This run uses the ASAP7 PDK with modified .lib files. The gates' delay, capacitance and power values were changed, so the results differ from those of the original ASAP7. The other PDK files (.lef, .gds, wire RC) are unchanged.

==> src/rtl/lsu_pkg.sv <==
// Shared types and RV32I size/sign encodings for the load/store unit.
package lsu_pkg;

  typedef enum logic [1:0] {IDLE, REQ, RESP} lsu_state_t;

  localparam logic [2:0] F3_B  = 3'b000;
  localparam logic [2:0] F3_H  = 3'b001;
  localparam logic [2:0] F3_W  = 3'b010;
  localparam logic [2:0] F3_BU = 3'b100;
  localparam logic [2:0] F3_HU = 3'b101;

endpackage

==> src/rtl/lsu_align.sv <==
// Byte-lane steering for stores, extension for loads, and legality check of
// the incoming op. Purely combinational.
module lsu_align
  import lsu_pkg::*;
#(
  parameter int WIDTH = 32,
  parameter int BE_W  = WIDTH / 8
) (
  input  logic             is_store,
  input  logic [2:0]       st_funct3,
  input  logic [1:0]       st_off,
  input  logic [WIDTH-1:0] wdata,
  output logic [WIDTH-1:0] lane_data,
  output logic [BE_W-1:0]  lane_be,
  output logic             illegal,
  input  logic [2:0]       ld_funct3,
  input  logic [1:0]       ld_off,
  input  logic [WIDTH-1:0] rdata,
  output logic [WIDTH-1:0] ld_data
);

  logic [7:0]  byte_sel;
  logic [15:0] half_sel;

  always_comb begin
    lane_data = wdata;
    lane_be   = '0;
    illegal   = 1'b0;
    case (st_funct3)
      F3_B: begin
        lane_data = {4{wdata[7:0]}};
        lane_be   = 4'b0001 << st_off;
      end
      F3_H: begin
        lane_data = {2{wdata[15:0]}};
        lane_be   = 4'b0011 << st_off;
        illegal   = st_off[0];
      end
      F3_W: begin
        lane_be = 4'b1111;
        illegal = (st_off != 2'b00);
      end
      // Unsigned variants only make sense for loads.
      F3_BU:   illegal = is_store;
      F3_HU:   illegal = is_store | st_off[0];
      default: illegal = 1'b1;
    endcase
    if (!is_store) lane_be = '0;
  end

  always_comb begin
    byte_sel = rdata[{ld_off, 3'b000} +: 8];
    half_sel = ld_off[1] ? rdata[31:16] : rdata[15:0];
    case (ld_funct3)
      F3_B:    ld_data = {{24{byte_sel[7]}}, byte_sel};
      F3_BU:   ld_data = {24'b0, byte_sel};
      F3_H:    ld_data = {{16{half_sel[15]}}, half_sel};
      F3_HU:   ld_data = {16'b0, half_sel};
      default: ld_data = rdata;
    endcase
  end

endmodule

==> src/rtl/load_store_unit.sv <==
// Memory stage: one load or store at a time over a req/ready data port,
// stalling the core while the access is outstanding.
module load_store_unit
  import lsu_pkg::*;
#(
  parameter int WIDTH = 32,
  parameter int BE_W  = WIDTH / 8
) (
  input  logic             clk,
  input  logic             rst,
  input  logic             ex_valid,
  input  logic             ex_load,
  input  logic             ex_store,
  input  logic [2:0]       ex_funct3,
  input  logic [WIDTH-1:0] ex_addr,
  input  logic [WIDTH-1:0] ex_wdata,
  output logic             mem_req,
  output logic             mem_we,
  output logic [WIDTH-1:0] mem_addr,
  output logic [WIDTH-1:0] mem_wdata,
  output logic [BE_W-1:0]  mem_be,
  input  logic             mem_ready,
  input  logic [WIDTH-1:0] mem_rdata,
  output logic             busy,
  output logic             wb_valid,
  output logic [WIDTH-1:0] wb_data,
  output logic             fault
);

  lsu_state_t       state_q, state_d;
  logic             mem_we_q, mem_we_d;
  logic [WIDTH-1:0] mem_addr_q, mem_addr_d;
  logic [WIDTH-1:0] mem_wdata_q, mem_wdata_d;
  logic [BE_W-1:0]  mem_be_q, mem_be_d;
  logic [2:0]       ld_funct3_q, ld_funct3_d;
  logic [1:0]       ld_off_q, ld_off_d;
  logic [WIDTH-1:0] wb_data_q, wb_data_d;
  logic             fault_q, fault_d;

  logic [WIDTH-1:0] lane_data, ld_data;
  logic [BE_W-1:0]  lane_be;
  logic             illegal;

  lsu_align #(.WIDTH(WIDTH), .BE_W(BE_W)) u_align (
    .is_store  (ex_store),
    .st_funct3 (ex_funct3),
    .st_off    (ex_addr[1:0]),
    .wdata     (ex_wdata),
    .lane_data (lane_data),
    .lane_be   (lane_be),
    .illegal   (illegal),
    .ld_funct3 (ld_funct3_q),
    .ld_off    (ld_off_q),
    .rdata     (mem_rdata),
    .ld_data   (ld_data)
  );

  always_comb begin
    state_d     = state_q;
    mem_we_d    = mem_we_q;
    mem_addr_d  = mem_addr_q;
    mem_wdata_d = mem_wdata_q;
    mem_be_d    = mem_be_q;
    ld_funct3_d = ld_funct3_q;
    ld_off_d    = ld_off_q;
    wb_data_d   = wb_data_q;
    fault_d     = 1'b0;
    case (state_q)
      IDLE: begin
        if (ex_valid && (ex_load || ex_store)) begin
          if (illegal || (ex_load && ex_store)) begin
            fault_d = 1'b1;
          end else begin
            state_d     = REQ;
            mem_we_d    = ex_store;
            mem_addr_d  = {ex_addr[WIDTH-1:2], 2'b00};
            mem_wdata_d = lane_data;
            mem_be_d    = lane_be;
            ld_funct3_d = ex_funct3;
            ld_off_d    = ex_addr[1:0];
          end
        end
      end
      REQ: begin
        if (mem_ready) begin
          if (mem_we_q) begin
            state_d = IDLE;
          end else begin
            wb_data_d = ld_data;
            state_d   = RESP;
          end
        end
      end
      RESP:    state_d = IDLE;
      default: state_d = IDLE;
    endcase
  end

  always_ff @(posedge clk) begin
    if (rst) begin
      state_q     <= IDLE;
      mem_we_q    <= 1'b0;
      mem_addr_q  <= '0;
      mem_wdata_q <= '0;
      mem_be_q    <= '0;
      ld_funct3_q <= '0;
      ld_off_q    <= '0;
      wb_data_q   <= '0;
      fault_q     <= 1'b0;
    end else begin
      state_q     <= state_d;
      mem_we_q    <= mem_we_d;
      mem_addr_q  <= mem_addr_d;
      mem_wdata_q <= mem_wdata_d;
      mem_be_q    <= mem_be_d;
      ld_funct3_q <= ld_funct3_d;
      ld_off_q    <= ld_off_d;
      wb_data_q   <= wb_data_d;
      fault_q     <= fault_d;
    end
  end

  assign mem_req   = (state_q == REQ);
  assign busy      = (state_q != IDLE);
  assign wb_valid  = (state_q == RESP);
  assign mem_we    = mem_we_q;
  assign mem_addr  = mem_addr_q;
  assign mem_wdata = mem_wdata_q;
  assign mem_be    = mem_be_q;
  assign wb_data   = wb_data_q;
  assign fault     = fault_q;

endmodule

==> config.mk <==
export PLATFORM = asap7
export DESIGN_NAME = load_store_unit
export DESIGN_NICKNAME = d
export VERILOG_FILES = /design/src/rtl/lsu_pkg.sv /design/src/rtl/lsu_align.sv /design/src/rtl/load_store_unit.sv
export SDC_FILE = /design/constraint.sdc
export NUM_CORES = 1
export LEC_CHECK = 0
export ABC_CLOCK_PERIOD_IN_PS = 880
export BUFFER_PORTS_ARGS = -buffer_cell BUFx2_ASAP7_75t_R
export CAP_MARGIN = 20
export CORE_ASPECT_RATIO = 1.75
export CORE_MARGIN = 1
export CORE_UTILIZATION = 52
export CORNER = WC
export CTS_CLUSTER_DIAMETER = 25
export DETAILED_ROUTE_END_ITERATION = 6
export HOLD_SLACK_MARGIN = 15.0
export MAX_ROUTING_LAYER = M5
export PLACE_DENSITY = 0.79
export SETUP_SLACK_MARGIN = 15.0
export SLEW_MARGIN = 20
export SYNTH_ARGS = -nofsm -noshare
export SYNTH_HDL_FRONTEND = slang
export SYNTH_SLANG_ARGS = --single-unit
export WC_NLDM_LIB_FILES = /design/modified/asap7sc7p5t_AO_RVT_SS_nldm_211120.lib /design/modified/asap7sc7p5t_INVBUF_RVT_SS_nldm_220122.lib /design/modified/asap7sc7p5t_OA_RVT_SS_nldm_211120.lib /design/modified/asap7sc7p5t_SIMPLE_RVT_SS_nldm_211120.lib /design/modified/asap7sc7p5t_SEQ_RVT_SS_nldm_220123.lib
==> constraint.sdc <==
# times in ps, capacitances in fF
create_clock -name clk -period 880 [get_ports clk]
set_input_delay 0 -clock clk [delete_from_list [all_inputs] [get_ports clk]]
set_output_delay 0 -clock clk [all_outputs]
set_load 5 [all_outputs]
==> asap7_excerpts/config.mk <==
# Some lines of asap7/config.mk
# A value set with ?= is a default, which the design's own settings replace.
export DONT_USE_CELLS          = *x1p*_ASAP7* *xp*_ASAP7*
export DONT_USE_CELLS          += SDF* ICG*
export IO_PLACER_H             ?= M4
export IO_PLACER_V             ?= M5
export MIN_ROUTING_LAYER       ?= M2
export MIN_CLK_ROUTING_LAYER   ?= M4
export MAX_ROUTING_LAYER       ?= M7
==> asap7_excerpts/tech.lef <==
# Some lines of asap7/lef/asap7_tech_1x_201209.lef
LAYER M1
  TYPE ROUTING ;
  DIRECTION VERTICAL ;
  PITCH 0.036 ;
  WIDTH 0.018 ;
END M1
LAYER M2
  TYPE ROUTING ;
  DIRECTION HORIZONTAL ;
  WIDTH 0.018 ;
  PITCH 0.045 0.036 ;
END M2
LAYER M3
  TYPE ROUTING ;
  DIRECTION VERTICAL ;
  PITCH 0.036 ;
  WIDTH 0.018 ;
END M3
LAYER M4
  TYPE ROUTING ;
  DIRECTION HORIZONTAL ;
  PITCH 0.048 ;
  WIDTH 0.024 ;
END M4
LAYER M5
  TYPE ROUTING ;
  DIRECTION VERTICAL ;
  PITCH 0.048 ;
  WIDTH 0.024 ;
END M5
LAYER M6
  TYPE ROUTING ;
  DIRECTION HORIZONTAL ;
  PITCH 0.064 ;
  WIDTH 0.032 ;
END M6
LAYER M7
  TYPE ROUTING ;
  DIRECTION VERTICAL ;
  PITCH 0.064 ;
  WIDTH 0.032 ;
  TYPE ROUTING ;
  DIRECTION VERTICAL ;
END M7
# Some lines of asap7/lef/asap7sc7p5t_28_R_1x_220121a.lef
SITE asap7sc7p5t
  CLASS CORE ;
  SIZE 0.054 BY 0.270 ;
END asap7sc7p5t
==> asap7_excerpts/setRC.tcl <==
# Some lines of asap7/setRC.tcl
# kohm/um and fF/um, for estimates until the routed wires are extracted.
set_layer_rc -layer M2 -resistance 4.62311E-02 -capacitance 1.84542E-01
set_layer_rc -layer M3 -resistance 3.63251E-02 -capacitance 1.53955E-01
set_layer_rc -layer M4 -resistance 2.03083E-02 -capacitance 1.89434E-01
set_layer_rc -layer M5 -resistance 1.93005E-02 -capacitance 1.71593E-01
set_layer_rc -layer M6 -resistance 1.18619E-02 -capacitance 1.76146E-01
set_layer_rc -layer M7 -resistance 1.25311E-02 -capacitance 1.47030E-01
set_wire_rc -signal -resistance 3.23151E-02 -capacitance 1.73323E-01
set_wire_rc -clock -resistance 5.13971E-02 -capacitance 1.44549E-01
==> asap7_excerpts/modified/cells.lib <==
/* modified .lib (not the original values) */
/* Excerpt of the modified library that the flow read. It holds, for a selection of cell families,
   the type with the most instances after synthesis. Some cells of the worst setup path after layout
   are included. Delay tables are given for some arcs of that path, cut to the rows and columns near
   its slews and loads. Where several tables fit an arc's edges, the slowest sets its delay; tables
   that set no delay on this path are left out. Further tables are examples, with their first few
   index points only. All files have the units and conditions of the first. Other cells, attributes
   and tables are omitted. */
/* /design/modified/asap7sc7p5t_AO_RVT_SS_nldm_211120.lib (modified) */
library (asap7sc7p5t_AO_RVT_SS_nldm_211120) {
  delay_model : table_lookup;
  capacitive_load_unit (1,ff);
  leakage_power_unit : "1pW";
  time_unit : "1ps";
  voltage_unit : "1V";
  input_threshold_pct_fall : 50;
  input_threshold_pct_rise : 50;
  nom_voltage : 0.63;
  output_threshold_pct_fall : 50;
  output_threshold_pct_rise : 50;
  slew_lower_threshold_pct_fall : 10;
  slew_lower_threshold_pct_rise : 10;
  slew_upper_threshold_pct_fall : 90;
  slew_upper_threshold_pct_rise : 90;
  lu_table_template (delay_template_7x7_x1) {
    variable_1 : input_net_transition;
    variable_2 : total_output_net_capacitance;
  }
  power_lut_template (power_template_7x7_x1) {
    variable_1 : input_transition_time;
    variable_2 : total_output_net_capacitance;
  }
  cell (AO21x1_ASAP7_75t_R) {
    area : 0.08748;
    leakage_power () {
      value : 861.608;
    }
    pin (Y) {
      direction : output;
      function : "(A1 * A2) + (B)";
      timing () {
        related_pin : "A2";
        timing_sense : positive_unate;
        timing_type : combinational;
        cell_fall (delay_template_7x7_x1) {
          index_1 ("40, 80");
          index_2 ("0.72, 1.44");
          values ( \
            "52.295, 58.4344", \
            "62.9643, 69.599" \
          );
        }
      }
      internal_power () {
        related_pin : "B";
        when : "(!A1 * !A2)";
        rise_power (power_template_7x7_x1) {
          index_1 ("5, 10");
          index_2 ("0.72, 1.44");
          values ( \
            "0.0685309, 0.0707791", \
            "0.0665458, 0.068881" \
          );
        }
      }
    }
    pin (A1) {
      direction : input;
      capacitance : 0.540231;
    }
    pin (A2) {
      direction : input;
      capacitance : 0.554665;
    }
    pin (B) {
      direction : input;
      capacitance : 0.555598;
    }
  }
}
/* /design/modified/asap7sc7p5t_INVBUF_RVT_SS_nldm_220122.lib (modified) */
library (asap7sc7p5t_INVBUF_RVT_SS_nldm_211120) {
  lu_table_template (delay_template_7x7_x1) {
    variable_1 : input_net_transition;
    variable_2 : total_output_net_capacitance;
  }
  cell (BUFx2_ASAP7_75t_R) {
    area : 0.0729;
    leakage_power () {
      value : 1471;
    }
    pin (Y) {
      direction : output;
      function : "A";
    }
    pin (A) {
      direction : input;
      capacitance : 0.582475;
    }
  }
  cell (BUFx6f_ASAP7_75t_R) {
    area : 0.1458;
    pin (Y) {
      direction : output;
      function : "A";
      timing () {
        related_pin : "A";
        timing_sense : positive_unate;
        timing_type : combinational;
        cell_fall (delay_template_7x7_x1) {
          index_1 ("40, 80, 160");
          index_2 ("5.76, 11.52, 23.04");
          values ( \
            "67.6364, 77.3521, 94.582", \
            "85.6078, 95.9032, 113.531", \
            "109.395, 120.406, 138.742" \
          );
        }
      }
    }
    pin (A) {
      direction : input;
      capacitance : 1.28713;
    }
  }
  cell (INVx1_ASAP7_75t_R) {
    area : 0.04374;
    leakage_power () {
      value : 487.939;
    }
    pin (Y) {
      direction : output;
      function : "!A";
      timing () {
        related_pin : "A";
        timing_sense : negative_unate;
        timing_type : combinational;
        cell_rise (delay_template_7x7_x1) {
          index_1 ("5, 10, 20");
          index_2 ("0.72, 1.44, 2.88");
          values ( \
            "16.0964, 23.6897, 38.6835", \
            "18.9629, 26.6087, 41.6196", \
            "24.6402, 32.4467, 47.4913" \
          );
        }
      }
    }
    pin (A) {
      direction : input;
      capacitance : 0.61928;
    }
  }
}
/* /design/modified/asap7sc7p5t_OA_RVT_SS_nldm_211120.lib (modified) */
library (asap7sc7p5t_OA_RVT_SS_nldm_211120) {
  lu_table_template (delay_template_7x7_x1) {
    variable_1 : input_net_transition;
    variable_2 : total_output_net_capacitance;
  }
  power_lut_template (power_template_7x7_x1) {
    variable_1 : input_transition_time;
    variable_2 : total_output_net_capacitance;
  }
  cell (OA211x2_ASAP7_75t_R) {
    area : 0.11664;
    leakage_power () {
      value : 2222.27;
    }
    pin (Y) {
      direction : output;
      function : "(A1 * B * C) + (A2 * B * C)";
      timing () {
        related_pin : "B";
        timing_sense : positive_unate;
        timing_type : combinational;
        when : "(A1 * A2 * C)";
        cell_fall (delay_template_7x7_x1) {
          index_1 ("20, 40, 80");
          index_2 ("1.44, 2.88");
          values ( \
            "104.204, 115.468", \
            "116.919, 128.174", \
            "144.433, 155.391" \
          );
        }
      }
      timing () {
        related_pin : "C";
        timing_sense : positive_unate;
        timing_type : combinational;
        when : "(A1 * A2 * B)";
        cell_fall (delay_template_7x7_x1) {
          index_1 ("20, 40, 80");
          index_2 ("2.88, 5.76, 11.52");
          values ( \
            "120.452, 138.199, 167.765", \
            "133.823, 151.653, 181.19", \
            "160.934, 178.769, 208.34" \
          );
        }
      }
      internal_power () {
        related_pin : "C";
        when : "(!A1 * A2 * B)";
        rise_power (power_template_7x7_x1) {
          index_1 ("5, 10");
          index_2 ("1.44, 2.88");
          values ( \
            "0.0879644, 0.0902696", \
            "0.0875509, 0.0898628" \
          );
        }
      }
    }
    pin (A1) {
      direction : input;
      capacitance : 0.556597;
    }
    pin (A2) {
      direction : input;
      capacitance : 0.592126;
    }
    pin (B) {
      direction : input;
      capacitance : 0.448879;
    }
    pin (C) {
      direction : input;
      capacitance : 0.461442;
    }
  }
}
/* /design/modified/asap7sc7p5t_SIMPLE_RVT_SS_nldm_211120.lib (modified) */
library (asap7sc7p5t_SIMPLE_RVT_SS_nldm_211120) {
  lu_table_template (delay_template_7x7_x1) {
    variable_1 : input_net_transition;
    variable_2 : total_output_net_capacitance;
  }
  cell (AND2x2_ASAP7_75t_R) {
    area : 0.08748;
    leakage_power () {
      value : 2281.04;
    }
    pin (Y) {
      direction : output;
      function : "(A * B)";
      timing () {
        related_pin : "A";
        timing_sense : positive_unate;
        timing_type : combinational;
        cell_rise (delay_template_7x7_x1) {
          index_1 ("5, 10, 20");
          index_2 ("1.44, 2.88, 5.76");
          values ( \
            "43.3473, 52.039, 67.3475", \
            "45.5317, 54.2191, 69.5383", \
            "49.5446, 58.2049, 73.5194" \
          );
        }
      }
    }
    pin (A) {
      direction : input;
      capacitance : 0.545945;
    }
    pin (B) {
      direction : input;
      capacitance : 0.598273;
    }
  }
  cell (NAND2x1_ASAP7_75t_R) {
    area : 0.08748;
    leakage_power () {
      value : 866.915;
    }
    pin (Y) {
      direction : output;
      function : "(!A) + (!B)";
      timing () {
        related_pin : "A";
        timing_sense : negative_unate;
        timing_type : combinational;
        cell_rise (delay_template_7x7_x1) {
          index_1 ("5, 10");
          index_2 ("0.72, 1.44");
          values ( \
            "23.852, 31.4151", \
            "26.472, 34.1" \
          );
        }
      }
    }
    pin (A) {
      direction : input;
      capacitance : 0.813911;
    }
    pin (B) {
      direction : input;
      capacitance : 0.813511;
    }
  }
  cell (NOR2x1_ASAP7_75t_R) {
    area : 0.08748;
    leakage_power () {
      value : 987.347;
    }
    pin (Y) {
      direction : output;
      function : "(!A * !B)";
      timing () {
        related_pin : "A";
        timing_sense : negative_unate;
        timing_type : combinational;
        cell_rise (delay_template_7x7_x1) {
          index_1 ("5, 10");
          index_2 ("0.72, 1.44, 2.88");
          values ( \
            "20.6382, 27.5203, 41.1344", \
            "23.0537, 29.9869, 43.6569" \
          );
        }
      }
    }
    pin (A) {
      direction : input;
      capacitance : 0.977813;
    }
    pin (B) {
      direction : input;
      capacitance : 0.99388;
    }
  }
  cell (OR3x1_ASAP7_75t_R) {
    area : 0.08748;
    leakage_power () {
      value : 721.044;
    }
    pin (Y) {
      direction : output;
      function : "(A) + (B) + (C)";
      timing () {
        related_pin : "A";
        timing_sense : positive_unate;
        timing_type : combinational;
        cell_rise (delay_template_7x7_x1) {
          index_1 ("5, 10");
          index_2 ("0.72, 1.44");
          values ( \
            "25.7961, 32.3311", \
            "28.1346, 34.7018" \
          );
        }
      }
    }
    pin (A) {
      direction : input;
      capacitance : 0.702949;
    }
    pin (B) {
      direction : input;
      capacitance : 0.653956;
    }
    pin (C) {
      direction : input;
      capacitance : 0.654623;
    }
  }
  cell (TIELOx1_ASAP7_75t_R) {
    area : 0.04374;
    leakage_power () {
      value : 1.62669;
    }
    pin (L) {
      direction : output;
      function : "0";
    }
  }
}
/* /design/modified/asap7sc7p5t_SEQ_RVT_SS_nldm_220123.lib (modified) */
library (asap7sc7p5t_SEQ_RVT_SS_nldm_220123) {
  lu_table_template (delay_template_7x7) {
    variable_1 : input_net_transition;
    variable_2 : total_output_net_capacitance;
  }
  power_lut_template (passive_power_template_7x1) {
    variable_1 : input_transition_time;
  }
  cell (DFFHQNx1_ASAP7_75t_R) {
    area : 0.2916;
    leakage_power () {
      value : 2770.45;
    }
    pin (QN) {
      direction : output;
      function : "IQN";
      timing () {
        related_pin : "CLK";
        timing_sense : non_unate;
        timing_type : rising_edge;
        cell_fall (delay_template_7x7) {
          index_1 ("40, 80");
          index_2 ("0.72, 1.44");
          values ( \
            "139.675, 153.951", \
            "157.975, 172.236" \
          );
        }
      }
    }
    pin (CLK) {
      direction : input;
      capacitance : 0.388575;
      internal_power () {
        when : "(!D * !QN)";
        fall_power (passive_power_template_7x1) {
          index_1 ("5, 10, 20");
          values ( \
            "0.275294, 0.274011, 0.271512" \
          );
        }
      }
    }
    pin (D) {
      direction : input;
      capacitance : 0.456512;
    }
    ff (IQN,IQNN) {
      clocked_on : "CLK";
      next_state : "!D";
    }
  }
}
Results with the modified .lib:
# The excerpt's cells in the synthesized netlist
# synth_cell_usage
cell_type,count,total_area_um2
INVx1,121,5.293
DFFHQNx1,107,31.201
AO21x1,106,9.273
OA211x2,71,8.281
BUFx2,39,2.843
NAND2x1,28,2.449
AND2x2,24,2.100
OR3x1,5,0.437
NOR2x1,4,0.350
BUFx6f,3,0.437
TIELOx1,1,0.044
types not in the excerpt (14),111,14.799
all cells,620,77.507

# Worst setup path after layout, arc by arc
# Extracted parasitics: loads include the wires, and delays are computed at the effective capacitance, not at the whole load.
# layout_path_start
path_type,flip-flop to flip-flop
launch_clk_at_ps,185.3
# layout_path_arcs
cell_type,arc,edges,wire_delay_in_ps,in_slew_ps,fanout,output_load_fF,cell_delay_ps,out_arrival_ps
DFFHQNx1,CLK->QN,rise->fall,0.0,79.0,2,1.41,171.1,356.4
OA211x2,B->Y,fall->fall,0.1,67.8,2,1.42,135.9,492.5
OA211x2,C->Y,fall->fall,0.1,43.6,3,3.90,142.5,635.0
BUFx6f,A->Y,fall->fall,0.2,67.6,9,7.73,82.9,718.1
BUFx6f,A->Y,fall->fall,1.7,40.1,16,12.45,77.6,797.5
BUFx6f,A->Y,fall->fall,2.0,51.9,12,8.36,76.7,876.2
AO21x1,A2->Y,fall->fall,1.0,40.5,1,0.56,51.1,928.2
OA211x2,B->Y,fall->fall,0.0,20.2,1,0.55,97.4,1025.6
# layout_capture
arrival_ps,1025.7
t_required_ps,1068.0
slack_ps,42.3

Results with the modified .lib:
==> key figures <==
GRT
  • Largest net degree at the start of global routing: 73
  • Gr usage total: 17.5%
  • Vias in the first global route: 7403
  • Overflow after GRT: 0
  • Global-route wire length before repair: 3520 um

Setup path
  • Worst R2R Path Depth: 7
  • Critical Path End Type: register
  • Peak per-stage delay on the critical path: 171 ps
  • Highest-delay cell along the critical path: DFFHQNx1
  • CP cell instances: OA211x2 > OA211x2 > BUFx6f > BUFx6f > BUFx6f > AO21x1 > OA211x2
  • Crit path depth: 7
  • Worst path top cell family by delay: compound AO/OA/AOI/OAI gates
  • Crit-path max FO: 16
  • Worst EP arrival: 1026 ps
  • Setup CP Type: register to register
  • Critical path launch point type: register
  • Required time of the critical path: 1068 ps
  • WP buf/inv: 3
  • Worst R2R Setup Slack: between 40 and 50 ps

Floorplan
  • Die H: 18.1 um
  • Initial core utilization: between 50% and 60%
  • Die width: 11.2 um
  • Die Area: 204 um^2
  • Top-Level Pins: 210
  • Num rows: 59
  • Core ar.: 146 um^2

Timing
  • Max-slew headroom: 21.3%
  • Fmax: 1.19 GHz
  • Final setup vio count: 0
  • Min Tclk post-route: 838 ps
  • Final Hold Violating Endpoints: 0
  • Worst Skew: ~13 ps
  • Final period util: 95.2%
  • RSZ-0062 raised after global routing: no
  • Final Worst Setup Slack: between 40 and 50 ps
  • Fin. max-slew vios: 0
  • Slew @ Worst Pin: around 250 ps
  • Setup_tns: 0 ps

Routing
  • Routed M4 length: 254 um
  • Vias per std cell: ~6.5
  • Via count: roughly 8200
  • Drt first-iter violations: 190
  • Total wire length: 2560 um
  • M3 Wirelength: 1420 um
  • Drt pass-1 iters: 4
  • Remaining antenna violation count after routing: 0
  • Post-DR wirelength/cell: between 2 and 2.5 um
  • Routed M2 length: 738 um
  • DRC: 0

Min path
  • WHS Path Cells: 4
  • HP Class: input pin to register

Logic synthesis
  • Yosys warnings: 1
  • Syn avg cell area: 0.125 um^2
  • Distinct cells, synth: 25
  • Synth Instances: 620
  • Netlist Area Pre-Place: 77.5 um^2
  • Register area share after synthesis: 40.3%
  • Synth Register Bits: between 100 and 150

Cells and area
  • Antenna cells: 0
  • Leading cell types in the layout, fill and taps excluded: 536 x BUFx2, 119 x INVx1, 107 x DFFHQNx1, 106 x AO21x1, 71 x OA211x2
  • Fin util: 81.9%
  • Commonest non-fill, non-tap cell in the layout: BUFx2
  • Nets: 1237
  • Share of layout cells above drive strength 1: 59.5%
  • Layout area overhead: 54.6%

Power
  • Switching share of total power: approximately 40%
  • Pint: 0.000114 W
  • Pwr/cell area: about 1600 nW/um^2
  • Net Switching: 0.0000809 W
  • Comb pwr share: a little over a third
  • Total power draw: 0.000196 W
  • Worst vdd ir: 776 uV
  • Sequential Power Share: a little under 40%
  • Leak: 1270 nW
  • Clk pwr share: 25.6%

CTS
  • Root buffer cell: BUFx4
  • Worst skew pair latency: around 190 ps
  • CTS tree: done
  • # H-tree levels: 3
  • TritonCTS Buffers: 9
  • CTS Buffer Depth: 2
  • Clock sink total: 107
  • Clock transition at path regs: 79 ps

Outcome
  • Outcome: finished clean

Placement
  • Pre-CTS setup slack: 13.9 ps
  • IO Port Bufs: 207
  • RD Place Congestion: 0.601
  • Dpl hpwl: 1540 um

Run
  • Max_cap viols: 0
-- layer usage --
layer,GRT usage (%),up-vias,part of all wire (%)
M3,31.8,682,56
M2,23.7,4243,29
M7,-,-,0
M6,-,0,0
M1,-,3139,-
M5,5.46,0,5.7
M4,3.51,151,9.9
-- per-stage QoR --
stage	cell area, um^2	cells	hold WS (ps)
final	120	1255	23.2
after global placement	93.5	911	59.6
after floorplan	77.6	621	3.28
after CTS	109	1121	-110
after global routing	120	1255	16.1
after detailed placement	93.9	915	62.1
-- final timing paths --
check	from	to
max	state_q[1]	mem_wdata[9]
min	ex_store	mem_we
max reg2reg	state_q[1]	mem_wdata[9]
min reg2reg	wb_data[7]	wb_data[7]
-- sequential cells by signal (all words and copies together), names as in the netlist --
signal       flops
state_q          2
mem_wdata       32
mem_be           4
wb_data         32
fault            1
ld_off_q         2
mem_addr        30
ld_funct3_q      3
mem_we           1
-- layout make-up --
cell class | count | area (um^2)
Clock buffer | 9 | 0.919
Clock inverter | 7 | 0.569
Fill cell | 610 | 26.4
Inverter | 121 | 5.35
Multi-Input combinational cell | 338 | 36.7
Sequential cell | 107 | 31.2
Tap cell | 118 | 3.44
Tie cell | 2 | 0.0875
Timing Repair Buffer | 553 | 41.5
-- Yosys cell counts --
master	count	area [um^2]
AOI211x1	1	0.175
AOI21x1	21	2.45
BUFx6f	3	0.437
OR4x1	1	0.102
OA21x2	9	0.919
AO32x1	1	0.117
INVx1	121	5.29
OAI21x1	10	1.17
OR2x2	1	0.0875
OA211x2	71	8.28
NAND2x2	1	0.146
NOR2x1	4	0.350
AND3x1	13	1.14
AO221x1	7	1.02
AOI22x1	9	1.31
AND2x2	24	2.10
OR3x1	5	0.437
AOI221x1	25	5.10
AO21x1	106	9.27
BUFx2	39	2.84
NAND2x1	28	2.45
TIELOx1	1	0.0437
BUFx3	11	0.962
AND4x1	1	0.102
DFFHQNx1	107	31.2
-- power groups by stage --
| stage | combinational, W | sequential (W) | clock, W |
|---|---|---|---|
| final | 0.0000701 | 0.0000762 | 0.0000502 |
| after global placement | 0.0000516 | 0.0000787 | 0 |
| after detailed placement | 0.0000527 | 0.0000788 | 0 |
| after global routing | 0.0000726 | 0.0000764 | 0.0000530 |
| after floorplan | 0.0000389 | 0.0000784 | 0 |
| after CTS | 0.0000609 | 0.0000760 | 0.0000492 |
-- tightest hold or removal path: cells and delay by family --
kind	cells	cell delay, ps
buffers and inverters	3	175
AO/OA/AOI/OAI	1	89
-- cells by family (layout without fill, tap and decap cells) --
logic type | count (synthesis) | count (layout) | share of synthesized area (%)
AOI/OAI and AO/OA | 260 | 260 | 38.5
buffers and inverters | 174 | 690 | 12.3
DFF | 107 | 107 | 40.3
and+or+nand+nor | 78 | 78 | 8.92
other | 1 | 2 | 0.0564
-- repair_timing --
action                                  CTS  global route
endpoints found under the hold margin   107            92
hold buffers                            190           128
endpoints found under the setup margin    4            24
resized for setup                         2             1
pin swaps                                 0             1
setup buffers                             0             2
Note: power is estimated with default switching activity, not from simulation.
